**src/rtl/cache_fill_ctrl_if.sv**
```systemverilog
// Bundle of the miss, memory-request and array-write signals around the cache fill controller.
// The controller connects through the master modport; the miss source and memory model use slave.
interface cache_fill_ctrl_if #(
    parameter int ADDR_W = 16,
    parameter int DATA_W = 16,
    parameter int WORDS  = 8
);
    localparam int OFF_W = $clog2(WORDS);

    logic              miss_detected;
    logic [ADDR_W-1:0] miss_address;
    logic              fsm_busy;
    logic              memory_read;
    logic [ADDR_W-1:0] memory_address;
    logic [DATA_W-1:0] memory_data;
    logic              memory_data_valid;
    logic              write_data_array;
    logic [OFF_W-1:0]  write_word_offset;
    logic [DATA_W-1:0] write_data;
    logic              write_tag_array;

    modport master (
        input  miss_detected, miss_address, memory_data, memory_data_valid,
        output fsm_busy, memory_read, memory_address, write_data_array,
               write_word_offset, write_data, write_tag_array
    );

    modport slave (
        output miss_detected, miss_address, memory_data, memory_data_valid,
        input  fsm_busy, memory_read, memory_address, write_data_array,
               write_word_offset, write_data, write_tag_array
    );
endinterface

```
**src/rtl/cache_fill_ctrl.sv**
```systemverilog
// Cache line fill controller: on a miss, streams WORDS read requests and writes returning data.
// Define CACHE_FILL_CRITICAL_WORD_FIRST_EN to start the fill at the missing word (wrap-around).
module cache_fill_ctrl #(
    parameter int ADDR_W = 16,
    parameter int DATA_W = 16,
    parameter int WORDS  = 8,
    parameter int BYTES  = 2
) (
    input  logic               clk,
    input  logic               rst_n,
    cache_fill_ctrl_if.master  bus
);
    localparam int OFF_W  = $clog2(WORDS);
    localparam int BYTE_W = $clog2(BYTES);
    localparam int CNT_W  = OFF_W + 1;
    localparam logic [ADDR_W-1:0] BLK_MASK = ADDR_W'(WORDS * BYTES - 1);

    typedef enum logic {
        IDLE = 1'b0,
        FILL = 1'b1
    } state_t;

    state_t            state_r;
    state_t            state_s;
    logic [CNT_W-1:0]  rq_r;
    logic [CNT_W-1:0]  rs_r;
    logic [ADDR_W-1:0] base_r;
    logic [OFF_W-1:0]  start_r;
    logic [ADDR_W-1:0] last_addr_r;
    logic [ADDR_W-1:0] miss_base_s;
    logic [OFF_W-1:0]  miss_start_s;
    logic [OFF_W-1:0]  req_idx_s;
    logic [ADDR_W-1:0] req_addr_s;
    logic              read_s;
    logic              busy_s;
    logic              wr_data_s;
    logic              wr_tag_s;
    logic [OFF_W-1:0]  wr_off_s;

    assign miss_base_s = bus.miss_address & ~BLK_MASK;

`ifdef CACHE_FILL_CRITICAL_WORD_FIRST_EN
    assign miss_start_s = OFF_W'((bus.miss_address & BLK_MASK) >> BYTE_W);
`else
    assign miss_start_s = {OFF_W{1'b0}};
`endif

    // Word index arithmetic is OFF_W wide, so the address wraps inside the block.
    assign req_idx_s  = start_r + rq_r[OFF_W-1:0];
    assign req_addr_s = base_r | (ADDR_W'(req_idx_s) << BYTE_W);

    assign bus.fsm_busy          = busy_s;
    assign bus.memory_read       = read_s;
    assign bus.memory_address    = read_s ? req_addr_s : last_addr_r;
    assign bus.write_data_array  = wr_data_s;
    assign bus.write_tag_array   = wr_tag_s;
    assign bus.write_word_offset = wr_off_s;
    assign bus.write_data        = bus.memory_data;

    // Next-state and fill outputs; responses consumed in the same cycle they are valid.
    always_comb begin
        state_s   = state_r;
        busy_s    = 1'b0;
        read_s    = 1'b0;
        wr_data_s = 1'b0;
        wr_tag_s  = 1'b0;
        wr_off_s  = {OFF_W{1'b0}};
        case (state_r)
            IDLE: begin
                busy_s = bus.miss_detected;
                if (bus.miss_detected) begin
                    state_s = FILL;
                end else begin
                    state_s = IDLE;
                end
            end
            FILL: begin
                busy_s = 1'b1;
                read_s = (rq_r < CNT_W'(WORDS));
                if (bus.memory_data_valid) begin
                    wr_data_s = 1'b1;
                    wr_off_s  = start_r + rs_r[OFF_W-1:0];
                    if (rs_r == CNT_W'(WORDS - 1)) begin
                        wr_tag_s = 1'b1;
                        state_s  = IDLE;
                    end else begin
                        state_s = FILL;
                    end
                end else begin
                    state_s = FILL;
                end
            end
            default: begin
                state_s = IDLE;
            end
        endcase
    end

    // State register.
    always_ff @(posedge clk or negedge rst_n) begin
        if (!rst_n) begin
            state_r <= IDLE;
        end else begin
            state_r <= state_s;
        end
    end

    // Fill context: block base, start word, request/response counters and held address.
    always_ff @(posedge clk or negedge rst_n) begin
        if (!rst_n) begin
            rq_r        <= {CNT_W{1'b0}};
            rs_r        <= {CNT_W{1'b0}};
            base_r      <= {ADDR_W{1'b0}};
            start_r     <= {OFF_W{1'b0}};
            last_addr_r <= {ADDR_W{1'b0}};
        end else if (state_r == IDLE) begin
            if (bus.miss_detected) begin
                base_r  <= miss_base_s;
                start_r <= miss_start_s;
                rq_r    <= {CNT_W{1'b0}};
                rs_r    <= {CNT_W{1'b0}};
            end
        end else begin
            if (read_s) begin
                rq_r        <= rq_r + CNT_W'(1);
                last_addr_r <= req_addr_s;
            end
            if (bus.memory_data_valid) begin
                rs_r <= rs_r + CNT_W'(1);
            end
        end
    end
endmodule

```
**src/flat_wrapper.sv**
```systemverilog
// flat-port wrapper written by rule: the top's interface ports become plain ports
module cache_fill_ctrl_flat 
#(
    parameter int ADDR_W = 16,
    parameter int DATA_W = 16,
    parameter int WORDS  = 8,
    parameter int BYTES  = 2
)
  (clk, rst_n, bus_miss_detected, bus_miss_address, bus_memory_data, bus_memory_data_valid, bus_fsm_busy, bus_memory_read, bus_memory_address, bus_write_data_array, bus_write_word_offset, bus_write_data, bus_write_tag_array);
  cache_fill_ctrl_if #(.ADDR_W(ADDR_W), .DATA_W(DATA_W), .WORDS(WORDS)) bus_i ();
  input  logic clk;
  input  logic rst_n;
  input wire logic [$bits(bus_i.miss_detected)-1:0] bus_miss_detected;
  input wire logic [$bits(bus_i.miss_address)-1:0] bus_miss_address;
  input wire logic [$bits(bus_i.memory_data)-1:0] bus_memory_data;
  input wire logic [$bits(bus_i.memory_data_valid)-1:0] bus_memory_data_valid;
  output wire logic [$bits(bus_i.fsm_busy)-1:0] bus_fsm_busy;
  output wire logic [$bits(bus_i.memory_read)-1:0] bus_memory_read;
  output wire logic [$bits(bus_i.memory_address)-1:0] bus_memory_address;
  output wire logic [$bits(bus_i.write_data_array)-1:0] bus_write_data_array;
  output wire logic [$bits(bus_i.write_word_offset)-1:0] bus_write_word_offset;
  output wire logic [$bits(bus_i.write_data)-1:0] bus_write_data;
  output wire logic [$bits(bus_i.write_tag_array)-1:0] bus_write_tag_array;
  assign bus_i.miss_detected = bus_miss_detected;
  assign bus_i.miss_address = bus_miss_address;
  assign bus_i.memory_data = bus_memory_data;
  assign bus_i.memory_data_valid = bus_memory_data_valid;
  assign bus_fsm_busy = bus_i.fsm_busy;
  assign bus_memory_read = bus_i.memory_read;
  assign bus_memory_address = bus_i.memory_address;
  assign bus_write_data_array = bus_i.write_data_array;
  assign bus_write_word_offset = bus_i.write_word_offset;
  assign bus_write_data = bus_i.write_data;
  assign bus_write_tag_array = bus_i.write_tag_array;
  cache_fill_ctrl #(.ADDR_W(ADDR_W), .DATA_W(DATA_W), .WORDS(WORDS), .BYTES(BYTES)) u_core (.clk(clk), .rst_n(rst_n), .bus(bus_i));
endmodule
```
**config.mk**
```make
export PLATFORM = asap7
export DESIGN_NAME = cache_fill_ctrl_flat
export DESIGN_NICKNAME = d
export VERILOG_FILES = /design/src/rtl/cache_fill_ctrl_if.sv /design/src/rtl/cache_fill_ctrl.sv /design/src/flat_wrapper.sv
export SDC_FILE = /design/constraint.sdc
export NUM_CORES = 1
export LEC_CHECK = 0
export ABC_AREA = 1
export BUFFER_PORTS_ARGS = -buffer_cell BUFx2_ASAP7_75t_R
export CORE_MARGIN = 1.5
export CORE_UTILIZATION = 40
export CORNER = WC
export CTS_CLUSTER_SIZE = 30
export DETAILED_ROUTE_END_ITERATION = 8
export GPL_ROUTABILITY_DRIVEN = 0
export GPL_TIMING_DRIVEN = 0
export PLACE_DENSITY = 0.75
export SYNTH_ARGS = -nofsm -noshare
export SYNTH_HDL_FRONTEND = slang
export SYNTH_SLANG_ARGS = --single-unit
```
**constraint.sdc**
```tcl
# times in ps, capacitances in fF
create_clock -name clk -period 416 [get_ports clk]
set_clock_uncertainty 15 [all_clocks]
set_input_delay 41.6 -clock clk [delete_from_list [all_inputs] [get_ports clk]]
set_output_delay 41.6 -clock clk [all_outputs]
set_load 5 [all_outputs]
```
==> out/metrics.csv <==
metric,value,unit
outcome,"finished, violations left",
port_buffers,54,
cp.arrival,393,ps
ys_ff_latch,37,
m3_usage,0.112,
fin_crit,449,ps
cellPowerDensity,13500,mW/mm²
initial_core_util,0.417,
io-pin-count,75,
syn_inst,190,
fill_cells,353,
slew_viol_final,0,
netlist.area_leader.share,0.496,
crit_path_max_fanout,5,
nets,373,
cts_tree,done,
finalSetupViolCount,18,
total_power,0.570,mW
grt.m2_usage,0.122,
use_m4,0.0278,
instances_no_fill,398,
synth_area_leader_cell,DFFASRHQNx1,
slew_headroom,0.220,
clock-sinks,37,
failed_checks,setup timing,
path_clk_slew,55,ps
htreeDepth,2,
grt_usage,0.0568,
die_w,11.4,µm
post-place-ws,4.12,ps
grt.overflow.total,0,
hold_viol_final,0,
grt_max_degree,38,
yosysSeqAreaShare,0.496,
utilization,0.623,
grt-busiest-layer,M2,
reg2reg_depth,7,
rows,30,
rsz0062_at_grt,true,
die_area,130,µm²
synth_cell_types,24,
tightest_slew,250,ps
avgSynthCellArea,0.149,µm²
grt_pass1_vias,2077,
crit_type,register to output pin,
finalSetupTns,-456,ps
holdCritPathClass,input port to asynchronous set/reset pin,
wl_per_cell,1.55,µm
synthTopCellsByArea,"DFFASRHQNx1 (50%), AO21x2 (8.7%), NOR2x2 (6.2%)",
vias,2152,
dieHeight,11.4,µm
dr.pass1.iters,2,
fin_crit_sh,1.08,
drive_above_1_share,0.544,
drc_errors,0,
drt-total-wl,616,µm
numCtsBuffers,5,
area_growth,49.3,%
clk_latency,78,ps
dp.cells,340,
cts-root-buf,BUFx2,
via_per_inst,5.41,
ir_drop,3640,µV
grt_first_pass_wirelength,990,µm
antenna_left,0,
clk_path_buf_depth,2,
diodes,0,
endpoint_kind,output pin,
worstSetupStartpointType,register,
max_cap_viol_count,0,
clock.fmax,2.22,GHz
setup_ws,-33.5,ps
p_leak,499,nW
syn-cell-area,28.3,µm²
dr.first_iter.drc_count,37,
crit_required,359,ps
hpwlAfterDp,429,µm
yosysWarnings,1,
core_area,67.8,µm²
power breakdown:
group	switching, mW	internal (mW)
sequential	0.0225	0.131
combinational	0.182	0.182
clock	0.0290	0.0238
metal layers:
layer,routed length (µm),share of wire
M5,24,0.039
M4,67,0.11
M2,233,0.38
M6,0,0
M3,291,0.47
M7,0,0
repair_timing:
action / in CTS / in global routing
endpoints found under the setup margin: 16 / 23
gates resized for setup: 54 / 17
endpoints found under the hold margin: 50 / 0
setup buffers: 19 / 11
gates cloned: 1 / 1
pin swaps: 1 / 4
hold buffers: 18 / 0
placed cells by master, fill, tap and decap left out, drive strengths merged:
cell and instances:
INV 24, OAI22 1, NAND2 8, AOI22 1, AO21 39, BUF 136, OAI21 9, NAND3 1
OR3 1, AOI21 3, DFFASRHQN 37, AND3 12, OA21 1, TIEHI 37, NOR2 24, AND2 3
AO32 1
final cells by class:
type                       count  area, µm²  area share
buffer                        25       2.57      0.0608
clock buffer                   7      0.714      0.0169
clock inverter                 1      0.117     0.00276
inverter                      23       1.14      0.0269
multi-input combinational    104       11.0       0.261
sequential                    37       14.0       0.332
tap                           60       1.75      0.0414
tie                           37       1.62      0.0383
timing repair buffer         104       9.29       0.220
per-stage QoR:
| step | area (µm²) | hold WS (ps) |
|---|---|---|
| 5_1_grt | 42.2 | 7.54 |
| 3_3_place_gp | 35.5 | 62.8 |
| 2_1_floorplan | 29.9 | -1.65 |
| 4_1_cts | 40.7 | 12.1 |
| 3_5_place_dp | 35.5 | 63.0 |
| 6_report | 42.2 | 10.5 |
cell families after synthesis:
group           count (synthesis)  synth area share
simple gates                   49             0.183
compound gates                 55             0.201
other cells                     1           0.00155
buf+inv                        48             0.119
flops                          37             0.496
flip-flops by register name, summed over array words and instances, names as in the netlist:
signal              cells
u_core.rq_r             4
u_core.last_addr_r     16
u_core.state_r          1
u_core.rs_r             4
u_core.base_r          12
critical path: stages (launching register included):
cell	delay (ps)
DFFASRHQNx1	102
BUFx6f	37
INVx6	11
NAND2x2	15
INVx5	24
BUFx12f	34
NOR2x2	16
AO21x2	42
BUFx6f	30
path summary, 6_finish.rpt:
check	start	end	slack, ps
setup / recovery	u_core.state_r	bus_memory_address[3]	-33
setup reg to reg	u_core.state_r	u_core.base_r[8]	19
min in group clk	bus_miss_address[11]	u_core.base_r[11]	13
hold reg to reg	u_core.rq_r[2]	u_core.rq_r[2]	66
max in group asynchronous	rst_n	u_core.base_r[5]	317
hold / removal	rst_n	u_core.rs_r[1]	11
synthesized netlist by cell type:
cell type,n
NOR2x2,12
AO21x2,24
BUFx2,20
INVx1,21
OA21x2,1
AO32x1,1
AND3x1,12
AOI22x1,1
NAND2x1,6
AO21x1,15
BUFx6f,3
AND2x2,3
OAI21x1,9
BUFx12f,1
NAND2x2,2
BUFx3,1
DFFASRHQNx1,37
TIEHIx1,1
OAI22x1,1
OR3x1,1
NOR2x1,12
NAND3x1,1
INVx5,2
AOI21x1,3
No activity file was read; power rests on OpenSTA's default activity.
